### src/rtl/adc_spi_sampler_if.sv
// Hydrophone ADC sampler bus: SPI pins to the ADC plus the parallel
// sample port feeding the ring buffer and FFT trigger.
interface adc_spi_sampler_if #(
   parameter int DATA_WIDTH = 10
);
   logic                  enable;
   logic                  adc_sdata;
   logic                  adc_cs_n;
   logic                  adc_sclk;
   logic [DATA_WIDTH-1:0] data_out;
   logic                  data_ready;
   logic                  lead_err;

   modport master (
      input  enable,
      input  adc_sdata,
      output adc_cs_n,
      output adc_sclk,
      output data_out,
      output data_ready,
      output lead_err
   );

   modport slave (
      output enable,
      output adc_sdata,
      input  adc_cs_n,
      input  adc_sclk,
      input  data_out,
      input  data_ready,
      input  lead_err
   );
endinterface

### src/rtl/adc_spi_sampler.sv
// SPI master for the 10-bit hydrophone ADC; fixed-rate conversions.
// Define ADC_TWOS_COMP_EN to present samples as two's complement.
module adc_spi_sampler #(
   parameter int CLK_DIV       = 5,
   parameter int SAMPLE_PERIOD = 196,
   parameter int READY_CYCLES  = 14,
   parameter int DATA_WIDTH    = 10,
   parameter int LEAD_BITS     = 4
) (
   input logic               clk,
   input logic               reset,
   adc_spi_sampler_if.master bus
);
   localparam int FRAME = 16;
   localparam int TW    = $clog2(CLK_DIV);
   localparam int PW    = $clog2(SAMPLE_PERIOD);
   localparam int RW    = $clog2(READY_CYCLES + 1);
   localparam int TAIL  = FRAME - LEAD_BITS - DATA_WIDTH;

   typedef enum logic [2:0] {
      IDLE, SETUP, SHIFT, HOLD, PRESENT
   } state_t;

   state_t                state, nstate;
   logic [TW-1:0]         tick, ntick;
   logic [3:0]            bitn, nbit;
   logic                  nhi, tick_end;
   logic                  cs_n, sclk, ncs_n, nsclk;
   logic                  capture, load;
   logic [PW-1:0]         pcnt;
   logic [FRAME-1:0]      shreg;
   logic [RW-1:0]         rcnt;
   logic [DATA_WIDTH-1:0] raw, sample, data_q;
   logic                  ready_q, lead_q, lead_any;

   assign tick_end = (tick == TW'(CLK_DIV - 1));

   always_ff @(posedge clk or posedge reset) begin
      if (reset) begin
         state <= IDLE;
         tick  <= '0;
         bitn  <= '0;
         cs_n  <= 1'b1;
         sclk  <= 1'b1;
         shreg <= '0;
      end else begin
         state <= nstate;
         tick  <= ntick;
         bitn  <= nbit;
         cs_n  <= ncs_n;
         sclk  <= nsclk;
         if (capture)
            shreg <= {shreg[FRAME-2:0], bus.adc_sdata};
      end
   end

   // The final SCLK high half doubles as HOLD, so CS rises right after it.
   always_comb begin
      nstate = state;
      ntick  = tick + TW'(1);
      nbit   = bitn;
      nhi    = 1'b1;
      unique case (state)
         IDLE: begin
            ntick = '0;
            if (bus.enable && pcnt == '0)
               nstate = SETUP;
         end
         SETUP: begin
            if (tick_end) begin
               nstate = SHIFT;
               ntick  = '0;
               nbit   = '0;
               nhi    = 1'b0;
            end
         end
         SHIFT: begin
            nhi = sclk;
            if (tick_end) begin
               ntick = '0;
               nhi   = !sclk;
               if (!sclk && bitn == 4'd15)
                  nstate = HOLD;
               if (sclk)
                  nbit = bitn + 4'd1;
            end
         end
         HOLD: begin
            if (tick_end) begin
               nstate = PRESENT;
               ntick  = '0;
            end
         end
         PRESENT: begin
            nstate = IDLE;
            ntick  = '0;
         end
         default: nstate = IDLE;
      endcase
   end

   always_comb begin
      ncs_n   = !(nstate inside {SETUP, SHIFT, HOLD});
      nsclk   = (nstate != SHIFT) || nhi;
      capture = (state == SHIFT) && !sclk && tick_end;
      load    = (state == PRESENT);
   end

   always_ff @(posedge clk or posedge reset) begin
      if (reset)
         pcnt <= '0;
      else if (!bus.enable)
         pcnt <= '0;
      else if (pcnt == PW'(SAMPLE_PERIOD - 1))
         pcnt <= '0;
      else
         pcnt <= pcnt + PW'(1);
   end

   assign lead_any = |(shreg >> (FRAME - LEAD_BITS));
   assign raw      = DATA_WIDTH'(shreg >> TAIL);

`ifdef ADC_TWOS_COMP_EN
   assign sample = raw ^ {1'b1, {(DATA_WIDTH-1){1'b0}}};
`else
   assign sample = raw;
`endif

   // A load arriving while ready is high is dropped to keep data_out stable.
   always_ff @(posedge clk or posedge reset) begin
      if (reset) begin
         data_q  <= '0;
         ready_q <= 1'b0;
         lead_q  <= 1'b0;
         rcnt    <= '0;
      end else begin
         lead_q <= 1'b0;
         if (load && !ready_q) begin
            data_q  <= sample;
            ready_q <= 1'b1;
            lead_q  <= lead_any;
            rcnt    <= RW'(READY_CYCLES - 1);
         end else if (ready_q) begin
            if (rcnt == '0)
               ready_q <= 1'b0;
            else
               rcnt <= rcnt - RW'(1);
         end
      end
   end

   assign bus.adc_cs_n   = cs_n;
   assign bus.adc_sclk   = sclk;
   assign bus.data_out   = data_q;
   assign bus.data_ready = ready_q;
   assign bus.lead_err   = lead_q;
endmodule

### src/flat_wrapper.sv
// flat-port wrapper written by rule: the top's interface ports become plain ports
module adc_spi_sampler_flat 
#(
   parameter int CLK_DIV       = 5,
   parameter int SAMPLE_PERIOD = 196,
   parameter int READY_CYCLES  = 14,
   parameter int DATA_WIDTH    = 10,
   parameter int LEAD_BITS     = 4
)
  (clk, reset, bus_enable, bus_adc_sdata, bus_adc_cs_n, bus_adc_sclk, bus_data_out, bus_data_ready, bus_lead_err);
  adc_spi_sampler_if #(.DATA_WIDTH(DATA_WIDTH)) bus_i ();
  input logic clk;
  input logic reset;
  input wire logic [$bits(bus_i.enable)-1:0] bus_enable;
  input wire logic [$bits(bus_i.adc_sdata)-1:0] bus_adc_sdata;
  output wire logic [$bits(bus_i.adc_cs_n)-1:0] bus_adc_cs_n;
  output wire logic [$bits(bus_i.adc_sclk)-1:0] bus_adc_sclk;
  output wire logic [$bits(bus_i.data_out)-1:0] bus_data_out;
  output wire logic [$bits(bus_i.data_ready)-1:0] bus_data_ready;
  output wire logic [$bits(bus_i.lead_err)-1:0] bus_lead_err;
  assign bus_i.enable = bus_enable;
  assign bus_i.adc_sdata = bus_adc_sdata;
  assign bus_adc_cs_n = bus_i.adc_cs_n;
  assign bus_adc_sclk = bus_i.adc_sclk;
  assign bus_data_out = bus_i.data_out;
  assign bus_data_ready = bus_i.data_ready;
  assign bus_lead_err = bus_i.lead_err;
  adc_spi_sampler #(.CLK_DIV(CLK_DIV), .SAMPLE_PERIOD(SAMPLE_PERIOD), .READY_CYCLES(READY_CYCLES), .DATA_WIDTH(DATA_WIDTH), .LEAD_BITS(LEAD_BITS)) u_core (.clk(clk), .reset(reset), .bus(bus_i));
endmodule
### config.mk
export PLATFORM = ihp-sg13g2
export DESIGN_NAME = adc_spi_sampler_flat
export DESIGN_NICKNAME = d
export VERILOG_FILES = /design/src/rtl/adc_spi_sampler_if.sv /design/src/rtl/adc_spi_sampler.sv /design/src/flat_wrapper.sv
export SDC_FILE = /design/constraint.sdc
export NUM_CORES = 1
export LEC_CHECK = 0
export ABC_AREA = 1
export CORE_MARGIN = 24
export CORE_UTILIZATION = 35
export CTS_CLUSTER_DIAMETER = 100
export CTS_CLUSTER_SIZE = 6
export DETAILED_ROUTE_END_ITERATION = 12
export DONT_BUFFER_PORTS = 1
export PLACE_DENSITY = 0.58
export SKIP_CTS_REPAIR_TIMING = 1
export SLEW_MARGIN = 20
export SYNTH_ARGS = -nofsm -noshare
export SYNTH_HDL_FRONTEND = slang
export SYNTH_SLANG_ARGS = --single-unit
### constraint.sdc
create_clock -name clk -period 4 [get_ports clk]
set_input_delay 0.4 -clock clk [delete_from_list [all_inputs] [get_ports clk]]
set_output_delay 0.4 -clock clk [all_outputs]
set_load 0.02 [all_outputs]
### After elaboration in Yosys (flattened, before gate mapping)

Index checks and enable logic that the tools add are counted.

| storage, ports and cells | value |
|---|---|
| register bits after elaboration | 52 |
| bits in latches | 0 |
| RAM bits | 0 |
| bits in read-only memories | 0 |
| input port bits | 4 |
| output and inout port bits | 14 |
| logic and storage cells | 74 |
| memories | 0 |

| operators by class | value |
|---|---|
| add/subtract/negate cells | 4 |
| multipliers | 0 |
| div/mod/pow operators | 0 |
| $lt $le $gt $ge | 0 |
| equality and inequality tests | 15 |
| shifts and indexed selects | 0 |
| multiplexer cells | 24 |
| bitwise logic cells | 0 |
| reduce and logical (&&, ||, !) cells | 20 |

Operator list:

| cell | count |
|---|---|
| $mux W4 | 6 |
| $mux W3 | 6 |
| $mux W8 | 2 |
| $eq A3 B2 Y1 const B | 4 |
| $pmux W3 S4 | 1 |
| $add A8 B1 Y8 const B | 1 |
| $eq A8 B8 Y1 const B | 1 |
| $logic_not A8 Y1 | 1 |
| $ne A2 B1 Y1 const B | 4 |
| $pmux W4 S2 | 1 |
| $eq A3 B1 Y1 const B | 2 |
| $eq A3 B3 Y1 const B | 2 |
| $mux W1 | 6 |
| $pmux W3 S2 | 1 |
| $logic_and A1 B1 Y1 | 5 |
| $add A4 B1 Y4 const B | 1 |
| $eq A4 B4 Y1 const B | 1 |
| $logic_not A4 Y1 | 1 |
| $reduce_and A4 Y1 | 1 |
| $reduce_bool A2 Y1 | 2 |
| $reduce_or A4 Y1 | 1 |
| $sub A4 B1 Y4 const B | 1 |
| $add A3 B1 Y3 const B | 1 |
| $logic_not A1 Y1 | 3 |
| other kinds (8) | 8 |

### Longest topological paths before layout

Gate-level depths: netlist of run 1.

| depth | value |
|---|---|
| word-level depth | 8 |
| mapped depth | 7 |
| depth with buffers taken out | 7 |

### Worst setup path before layout of run 1

OpenSTA, ideal clock, no wires.

| timing | value |
|---|---|
| path type | reg-to-reg |
| start | register u_core.state[1] |
| end | register u_core.shreg[0] |
| setup time | 0.122 ns |
| arrival time | 0.866 ns |
| data required time | 3.878 ns |
| slack | 3.013 ns |
| cell stages (with the launch flop) | 7 |
| path buffers | 1 |
| period minus slack after synthesis | 0.987 ns |
| cell sequence | dfrbpq_1 inv_1 nor3_2 inv_1 nor3_2 buf_2 mux2_1 |

| on the way | value |
|---|---|
| cells in the longest elaborated chain, start to end | 3 |

Ends and longest elaborated chain:

| element | RTL line | source |
|---|---|---|
| from (decl) | adc_spi_sampler.sv:24 | `state_t state, nstate;` |
| from (signal assigned) | adc_spi_sampler.sv:47 | `state <= nstate;` |
| $eq A3 B2 Y1 | adc_spi_sampler.sv:105 | `capture = (state == SHIFT) && !sclk && tick_end;` |
| $logic_and A1 B1 Y1 (2 in series) | adc_spi_sampler.sv:105 |  |
| to (signal assigned) | adc_spi_sampler.sv:53 | `shreg <= {shreg[FRAME-2:0], bus.adc_sdata};` |
| to (decl) | adc_spi_sampler.sv:31 | `logic [FRAME-1:0] shreg;` |

Every way passes these cells.
A chain may end at the register's enable or synchronous reset.

### Worst setup path after layout of run 1

| timing | value |
|---|---|
| start | register u_core.state[1] |
| end | register u_core.shreg[1] |

The elaborated chain is that of the path after synthesis.

==> results_dict.tcl, run 1 <==
set metrics [dict create \
    wl_metal3_um 2630 \
    grt_pass1_wl_um 8690 \
    p_int_uw 786 \
    yosysUniqueCellTypes 19 \
    power_leakage_nw 428 \
    gp_congestion 0.471 \
    viasPerCell 5.73 \
    seqPwrFrac 0.774 \
    wire_per_inst_um 21.0 \
    slowest_stage "nor3_2" \
    wirelength_metal2_um 2690 \
    metal4_length_um 5 \
    skew_ps 4.71 \
    antenna_cells 0 \
    drc 0 \
    hold_viol 0 \
    firstDrtPassIters 4 \
    min_period_ps 1370 \
    drv_fanout 0 \
    worst_pin_slew_ps 277 \
    synth-seq-cells 52 \
    syn_nets 236 \
    path_buf_inv 4 \
    holdPathEnd "u_core.shreg[12]" \
    drtIter0Drc 49 \
    crit_arrival_ps 1500 \
    cpPeakStageDelay_ps 220 \
    drive_gt1_frac 0.0593 \
    finalSetupTns_ps 0 \
    p_total_uw 902 \
    critPathTopFamily "buffers and inverters" \
    seq_area_frac_synth 0.636 \
    fmax_mhz 727 \
    h-tree-depth 3 \
    pwr-share-clk 0.212 \
    hp-start "u_core.shreg[11]" \
    vdd_ir_drop_max_mv 2.62 \
    start_util 0.368 \
    core_area_um2 10900 \
    relSlewSlack 0.889 \
    multiInputGateArea_um2 1200 \
    rsz0062_at_grt "false" \
    path_max_fanout 8 \
    grt_pass1_vias 1514 \
    crit_required_ps 4120 \
    min_period_over_period 0.344 \
    cts_buffers 9 \
    maxSlewViolCount 0 \
    grt_max_degree 9 \
    rows 27 \
    hold_class "reg -> reg" \
    reg2reg_slack_ps 2630 \
    fin_cells 253 \
    synthCells 232 \
    swShare 0.129 \
    clk-insertion-delay-late_ps 230 \
    crit_chain "inv_1 -> nor3_2 -> inv_1 -> nor3_2 -> buf_1 -> buf_1 -> mux2_1" \
    nNetsFinal 255 \
    io_buffers 0 \
    cts_buffer_depth 2 \
    dp_hpwl_um 4100 \
    status "complete, no violations" \
    area_delta_synth_final_pct 5.12 \
    comb_power_share 0.014 \
    dpl.cell_count 240 \
    drv_cap 0 \
    tap_cells 0 \
    worstHoldPathCells 2 \
    routed-via-count 1450 \
    regArea_um2 2550 \
    ant_nets 0 \
    p_per_area_nw_per_um2 214 \
    grt-ovfl-total 0 \
    synth.avg_cell_area_um2 17.3 \
    yosysWarningCount 1 \
    cts_root_buf "buf_4" \
    reg2reg_to "u_core.shreg[1]" \
    clock_sinks 52 \
    ff2ff_path_depth 7 \
    syn_area_um2 4000 \
    die_area_um2 24000 \
    fp.dieW_um 155 \
    p_sw_uw 116 \
    clkTransAtPathRegs_ps 50 \
    grt_usage 0.0327 \
    crit_path_start_kind "flop" \
    n_fill_cell 697 \
    worstSetupPathType "reg -> reg" \
    end_kind "flop" \
    fp.dieH_um 155 \
    ios 18 \
    setup_viol_count_final 0 \
    utilization 0.387 \
    antenna_found_initial 0 \
    totalWireLength_um 5330 \
    cts_tree "built" \
    r2r-start "u_core.state[1]" \
]
cell usage after synthesis:
| library cell | count | area share |
|---|---|---|
| o21ai_1 | 15 | 0.034 |
| a21oi_1 | 23 | 0.052 |
| nor2_1 | 33 | 0.060 |
| or2_1 | 1 | 0.0023 |
| nand4_1 | 2 | 0.0054 |
| xnor2_1 | 1 | 0.0036 |
| and3_1 | 1 | 0.0032 |
| nor4_1 | 1 | 0.0027 |
| nor3_2 | 4 | 0.016 |
| buf_2 | 3 | 0.0068 |
| nand2_1 | 26 | 0.047 |
| nand3_1 | 9 | 0.020 |
| nor3_1 | 16 | 0.036 |
| mux2_1 | 3 | 0.014 |
| buf_1 | 2 | 0.0036 |
| inv_1 | 37 | 0.050 |
| dfrbpq_1 | 52 | 0.64 |
| nor2b_1 | 1 | 0.0023 |
| inv_2 | 2 | 0.0036 |
per-stage QoR:
step / setup WS [ps] / area [um^2] / hold WS, ps
2_1_floorplan: 2480 / 4000 / 259
6_report: 2630 / 4210 / 286
4_1_cts: 2610 / 4210 / 278
3_3_place_gp: 2600 / 4060 / 273
3_5_place_dp: 2600 / 4060 / 276
5_1_grt: 2450 / 4210 / 257
cells by family (layout without fill, tap and decap cells):
group / Yosys count / in the layout / share of synthesized area
XOR/XNOR: 1 / 1 / 0.00363
multiplexers: 3 / 3 / 0.0136
flip-flops: 52 / 52 / 0.636
AO/OA/AOI/OAI: 38 / 38 / 0.0861
buffers and inverters: 44 / 65 / 0.0644
AND/OR/NAND/NOR: 94 / 94 / 0.196
area by class of cell:
| cell class | instances | area share |
|---|---|---|
| Inverter | 39 | 0.0513 |
| Clock inverter | 4 | 0.00517 |
| Sequential cell | 52 | 0.605 |
| Multi-Input combinational cell | 136 | 0.285 |
| Clock buffer | 9 | 0.0310 |
| Timing Repair Buffer | 13 | 0.0224 |
cells in the final DEF (no fill, tap or decap), drive strengths merged:
| master | Yosys | final |
|---|---|---|
| dfrbpq | 52 | 52 |
| inv | 39 | 43 |
| nor2 | 33 | 33 |
| nand2 | 26 | 26 |
| a21oi | 23 | 23 |
| buf | 5 | 22 |
| nor3 | 20 | 20 |
| o21ai | 15 | 15 |
| nand3 | 9 | 9 |
| mux2 | 3 | 3 |
| nand4 | 2 | 2 |
| or2 | 1 | 1 |
| and3 | 1 | 1 |
| nor2b | 1 | 1 |
| nor4 | 1 | 1 |
| xnor2 | 1 | 1 |
state kept, by name, summed over array words and instances (netlist names):
name,flops
u_core.bus.data_out,10
u_core.shreg,16
u_core.tick,3
u_core.bus.adc_sclk,1
u_core.pcnt,8
u_core.bitn,4
u_core.rcnt,4
u_core.bus.lead_err,1
u_core.bus.adc_cs_n,1
u_core.bus.data_ready,1
u_core.state,3
how the worst max path moves through the flow:
stage,endpoint,start,depth (start not counted),slack (ps)
2_1_floorplan,u_core.bitn[0],reset,1,2480
3_3_place_gp,u_core.bus.data_out[4],reset,4,2600
3_5_place_dp,u_core.shreg[6],reset,4,2600
4_1_cts,u_core.shreg[1],u_core.state[1],7,2610
5_1_grt,u_core.bus.data_out[3],u_core.state[1],7,2450
6_report,u_core.shreg[1],u_core.state[1],7,2630
power groups by stage:
| stage | Sequential (mW) | Clock (mW) | Combinational (mW) |
|---|---|---|---|
| 5_1_grt | 0.698 | 0.217 | 0.0140 |
| 3_5_place_dp | 0.708 | 0 | 0.0126 |
| 4_1_cts | 0.698 | 0.198 | 0.0126 |
| 3_3_place_gp | 0.708 | 0 | 0.0125 |
| 2_1_floorplan | 0.708 | 0 | 0.00873 |
| 6_report | 0.698 | 0.192 | 0.0123 |
routing by layer:
metal | up-vias | track usage | share of wire
Metal1 | 828 | - | -
Metal2 | 619 | 0.0704 | 0.51
Metal3 | 3 | 0.0610 | 0.49
Metal4 | 0 | 0 | 0.00094
Metal5 | - | 0 | 0
worst reg2reg max path, delay by kind of cell, from the launching register on:
kind	cells	stage delay, ps
buffers and inverters	4	530
DFF	1	210
muxes	1	190
and+or+nand+nor	2	330
No activity file was read; power rests on OpenSTA's default activity.
==> run 2, diff against run 1 <==
ABC_AREA = 0   (was 1)
PLACE_DENSITY = 0.6   (was 0.58)
clock period = 1.15 ns   (was 4 ns; I/O delays follow)
==> results_dict.tcl, run 2 <==
set metrics [dict create \
    min_period_ps 1090 \
    utilization 0.388 \
    path_max_fanout 8 \
    hold_class "in -> reg" \
    synth-seq-cells 52 \
    status "complete, no violations" \
    end_kind "flop" \
    drv_fanout 0 \
    ff2ff_path_depth 5 \
    syn_area_um2 4130 \
    worst_pin_slew_ps 228 \
    rows 28 \
    start_util 0.359 \
    skew_ps 5.33 \
    final_common_cell "dfrbpq_1" \
    clock_sinks 52 \
    clk-insertion-delay-late_ps 230 \
    synth_common_cells "52 x dfrbpq_1, 19 x mux2_1, 12 x o21ai_1" \
    drv_cap 0 \
    ant_nets 0 \
    final_cell_mix "52 x dfrbpq_1, 20 x buf_1, 19 x mux2_1, 12 x inv_1, 12 x o21ai_1" \
    routed-via-count 1380 \
    final_area_um2 4450 \
    vdd_ir_drop_max_mv 3.41 \
    hold_viol 0 \
    rsz0062_at_grt "true" \
    relSlewSlack 0.909 \
    clkTransAtPathRegs_ps 50 \
    cts_root_buf "buf_4" \
    syn_nets 196 \
    yosysUniqueCellTypes 30 \
    antenna_found_initial 0 \
    firstDrtPassIters 2 \
    worstSetupPathType "reg -> reg" \
    finalSetupTns_ps 0 \
    core_area_um2 11500 \
    grt-ovfl-total 0 \
    synth_ff_type "dfrbpq_1" \
    totalWireLength_um 5470 \
    nNetsFinal 230 \
    post_dp_cell_area_um2 4260 \
    crit_path_start_kind "flop" \
    ios 18 \
    largest_reg_flops 16 \
    pre_cts_ws_ps 53.7 \
    h-tree-depth 3 \
    grt_pass1_wl_um 8630 \
    area_delta_synth_final_pct 7.92 \
    yosysWarningCount 1 \
    min_period_over_period 0.946 \
    fmax_mhz 919 \
    grt_usage 0.0322 \
    synth.largest_area_cell "dfrbpq_1" \
    grt_max_degree 9 \
    p_per_area_nw_per_um2 713 \
    tap_cells 0 \
    synth_area_leaders "dfrbpq_1 62%, mux2_1 8.4%, mux2_2 3.4%, o21ai_1 2.6%, nor3_1 2.4%" \
    io_buffers 0 \
    drive_gt1_frac 0.114 \
    cts_tree "built" \
    die_area_um2 24500 \
    fin_ws_ps 61.8 \
    fp.dieW_um 157 \
    worstHoldPathCells 2 \
    wire_per_inst_um 24.0 \
    seq_area_frac_synth 0.617 \
    yosys.area.top_type_share 0.617 \
    fp.dieH_um 157 \
    grt_pass1_vias 1400 \
    setup_viol_count_final 0 \
    dp_hpwl_um 4130 \
    drc 0 \
    antenna_cells 0 \
    synth.avg_cell_area_um2 21.5 \
    top_register "u_core.shreg" \
    crit_arrival_ps 1200 \
    drtIter0Drc 75 \
    gp_congestion 0.453 \
    yosysMostFrequentCell "dfrbpq_1" \
    cts_buffers 9 \
    maxSlewViolCount 0 \
    power_leakage_nw 461 \
    cts_buffer_depth 2 \
    viasPerCell 6.05 \
    crit_required_ps 1270 \
    synthCells 192 \
]
run 2: changes by cell type in the layout (fill, tap and decap cells not counted), sizes merged, moves of 3 or more:
cell,delta
inv,-30
nor2,-22
a21oi,-14
nor4,+3
o21ai,-3
xor2,+3
nor3,-8
nor2b,+5
buf,+12
and2,+3
nand2b,+8
nand2,-18
mux2,+23
run 2: final cells by class:
type / instances / area [um^2]
multi-input combinational: 127 / 1460
sequential: 52 / 2550
fill: 706 / 7030
inverter: 9 / 50.8
clock inverter: 4 / 21.8
clock buffer: 9 / 131
timing repair buffer: 27 / 238
run 2: critical path, stage by stage (launching register included):
cell	delay, ps
dfrbpq_1	180
or2_2	150
or2_1	160
nor3_2	110
buf_2	170
mux2_2	200
run 2: worst paths after layout:
check,from,to,slack (ps)
hold reg to reg,u_core.rcnt[0],u_core.rcnt[0],310
setup / recovery,u_core.tick[1],u_core.shreg[5],60
max in group asynchronous,reset,u_core.bus.data_out[0],710
setup reg to reg,u_core.tick[1],u_core.shreg[5],60
hold / removal,bus_enable,u_core.pcnt[7],70
min in group asynchronous,reset,u_core.bitn[3],80
run 2: cell families (layout without fill, tap and decap cells):
group	Yosys count	after routing	share of synthesized area
flops	52	52	0.617
buf+inv	13	49	0.0286
mux	26	26	0.117
simple gates	72	72	0.163
compound gates	23	23	0.0528
xor+xnor	6	6	0.0211
run 2: per-stage QoR:
step / instances / power (mW) / hold WS [ps]
after floorplan: 192 / 2.51 / 215
after global placement: 213 / 2.53 / 232
after CTS: 226 / 3.20 / -22.9
after detailed placement: 213 / 2.53 / 234
final: 228 / 3.17 / 70.7
after global routing: 228 / 3.29 / 49.8
run 2: metal layers:
layer	up-vias	global-route usage	share of wire	wire, um
Metal1	789	-	-	-
Metal2	585	0.0769	0.55	2990
Metal3	6	0.0543	0.45	2470
Metal4	0	0	0.0024	13
Metal5	-	0	0	0
run 2: where the power goes:
group / internal (mW) / total, mW / switching, mW
Combinational: 0.0250 / 0.0612 / 0.0362
Clock: 0.299 / 0.671 / 0.372
Sequential: 2.43 / 2.44 / 0.0108
Total: 2.75 / 3.17 / 0.419
==> run 3, diff against run 2 <==
ABC_AREA = 1   (was 0)
CORE_ASPECT_RATIO = 0.9   (was unset)
CTS_CLUSTER_SIZE = 4   (was 6)
==> results_dict.tcl, run 3 (synthesis gave the netlist of run 1 again) <==
set metrics [dict create \
    drc 0 \
    grt_pass1_wl_um 9270 \
    cpPeakStageDelay_ps 200 \
    status "complete, no violations" \
    ff2ff_path_depth 9 \
    startpoint "u_core.state[1]" \
    antenna_cells 0 \
    grt-ovfl-total 0 \
    regArea_um2 2550 \
    grt_max_degree 9 \
    crit_arrival_ps 1180 \
    relSlewSlack 0.890 \
    firstDrtPassIters 4 \
    ios 18 \
    crit_path_start_kind "flop" \
    clk-insertion-delay-late_ps 230 \
    drive_gt1_frac 0.0873 \
    fmax_mhz 938 \
    grt_usage 0.0346 \
    skew_ps 4.45 \
    clock_sinks 52 \
    timing.hold.ws_ps 22.1 \
    critPathTopFamily "buffers and inverters" \
    cts_tree "built" \
    holdPathEnd "u_core.pcnt[7]" \
    p_total_mw 3.15 \
    totalWireLength_um 5570 \
    power_leakage_nw 431 \
    rows 26 \
    worstHoldPathCells 2 \
    cts_buffer_depth 2 \
    hp-start "bus_enable" \
    drv_fanout 0 \
    hold_viol 0 \
    antenna_found_initial 0 \
    drtIter0Drc 61 \
    clkTransAtPathRegs_ps 50 \
    multiInputGateArea_um2 1200 \
    worst_pin_slew_ps 276 \
    tap_cells 0 \
    final_common_cell "dfrbpq_1" \
    r2r-start "u_core.state[1]" \
    hold_class "in -> reg" \
    cts_root_buf "buf_4" \
    h-tree-depth 3 \
    wirelength_metal2_um 2890 \
    setup_viol_count_final 0 \
    reg2reg_slack_ps 80 \
    reg2reg_to "u_core.shreg[10]" \
    finalSetupTns_ps 0 \
    min_period_over_period 0.927 \
    min_period_ps 1070 \
    nNetsFinal 277 \
    dp_hpwl_um 4190 \
    top_register "u_core.shreg" \
    fp.dieH_um 149 \
    io_buffers 0 \
    area_delta_synth_final_pct 10.2 \
    viasPerCell 5.76 \
    routed-via-count 1583 \
    drv_cap 0 \
    wl_metal3_um 2590 \
    grt_pass1_vias 1599 \
    ant_nets 0 \
    metal4_length_um 87 \
    cts_buffers 9 \
    fp.dieW_um 161 \
    worstSetupPathType "reg -> reg" \
    slowest_stage "dfrbpq_2" \
    die_area_um2 24000 \
    vdd_ir_drop_max_mv 8.60 \
    path_buf_inv 5 \
    end_kind "flop" \
    final_cell_mix "51 x dfrbpq_1, 40 x inv_1, 33 x nor2_1, 27 x buf_1, 26 x nand2_1" \
    n_fill_cell 679 \
    largest_reg_flops 16 \
    rsz0062_at_grt "false" \
    maxSlewViolCount 0 \
    path_max_fanout 5 \
    gp_congestion 0.471 \
    start_util 0.363 \
    crit_chain "inv_1 -> nor3_2 -> inv_1 -> nor3_2 -> buf_8 -> buf_1 -> buf_1 -> nor2_1 -> a21oi_1" \
    wire_per_inst_um 20.2 \
    p_per_area_nw_per_um2 714 \
    core_area_um2 11000 \
    crit_required_ps 1270 \
]
[run 3: worst max path at each step]
stage	endpoint	cells past startpoint
after floorplan	u_core.shreg[0]	6
after detailed placement	u_core.shreg[1]	6
final	u_core.shreg[10]	9
after global routing	u_core.bus.adc_cs_n	7
after CTS	u_core.shreg[5]	7
after global placement	u_core.bus.data_out[1]	6
[run 3: layout make-up]
| type | instances | area share |
|---|---|---|
| Clock buffer | 9 | 0.0296 |
| Inverter | 39 | 0.0493 |
| Sequential cell | 52 | 0.578 |
| Timing Repair Buffer | 35 | 0.0670 |
| Clock inverter | 4 | 0.00493 |
| Multi-Input combinational cell | 136 | 0.271 |
[run 3: through the flow]
stage | util | area, um^2 | setup slack, ps | instances
floorplan | - | 4000 | 163 | 232
global placement | 0.379 | 4180 | 91.4 | 254
detailed placement | 0.379 | 4180 | 71.0 | 254
CTS | 0.393 | 4330 | 63.0 | 267
global route | 0.400 | 4410 | 2.58 | 275
finish | 0.400 | 4410 | 84.4 | 275
[run 3: report_power, final]
group	switching, mW	internal [mW]
logic	0.0331	0.0141
registers	0.00566	2.42
clock network	0.376	0.299
total	0.414	2.74
[run 3: routing by layer]
layer | track usage | part of all wire
Metal2 | 0.0854 | 0.52
Metal5 | 0 | 0
Metal4 | 0 | 0.016
Metal3 | 0.0565 | 0.47
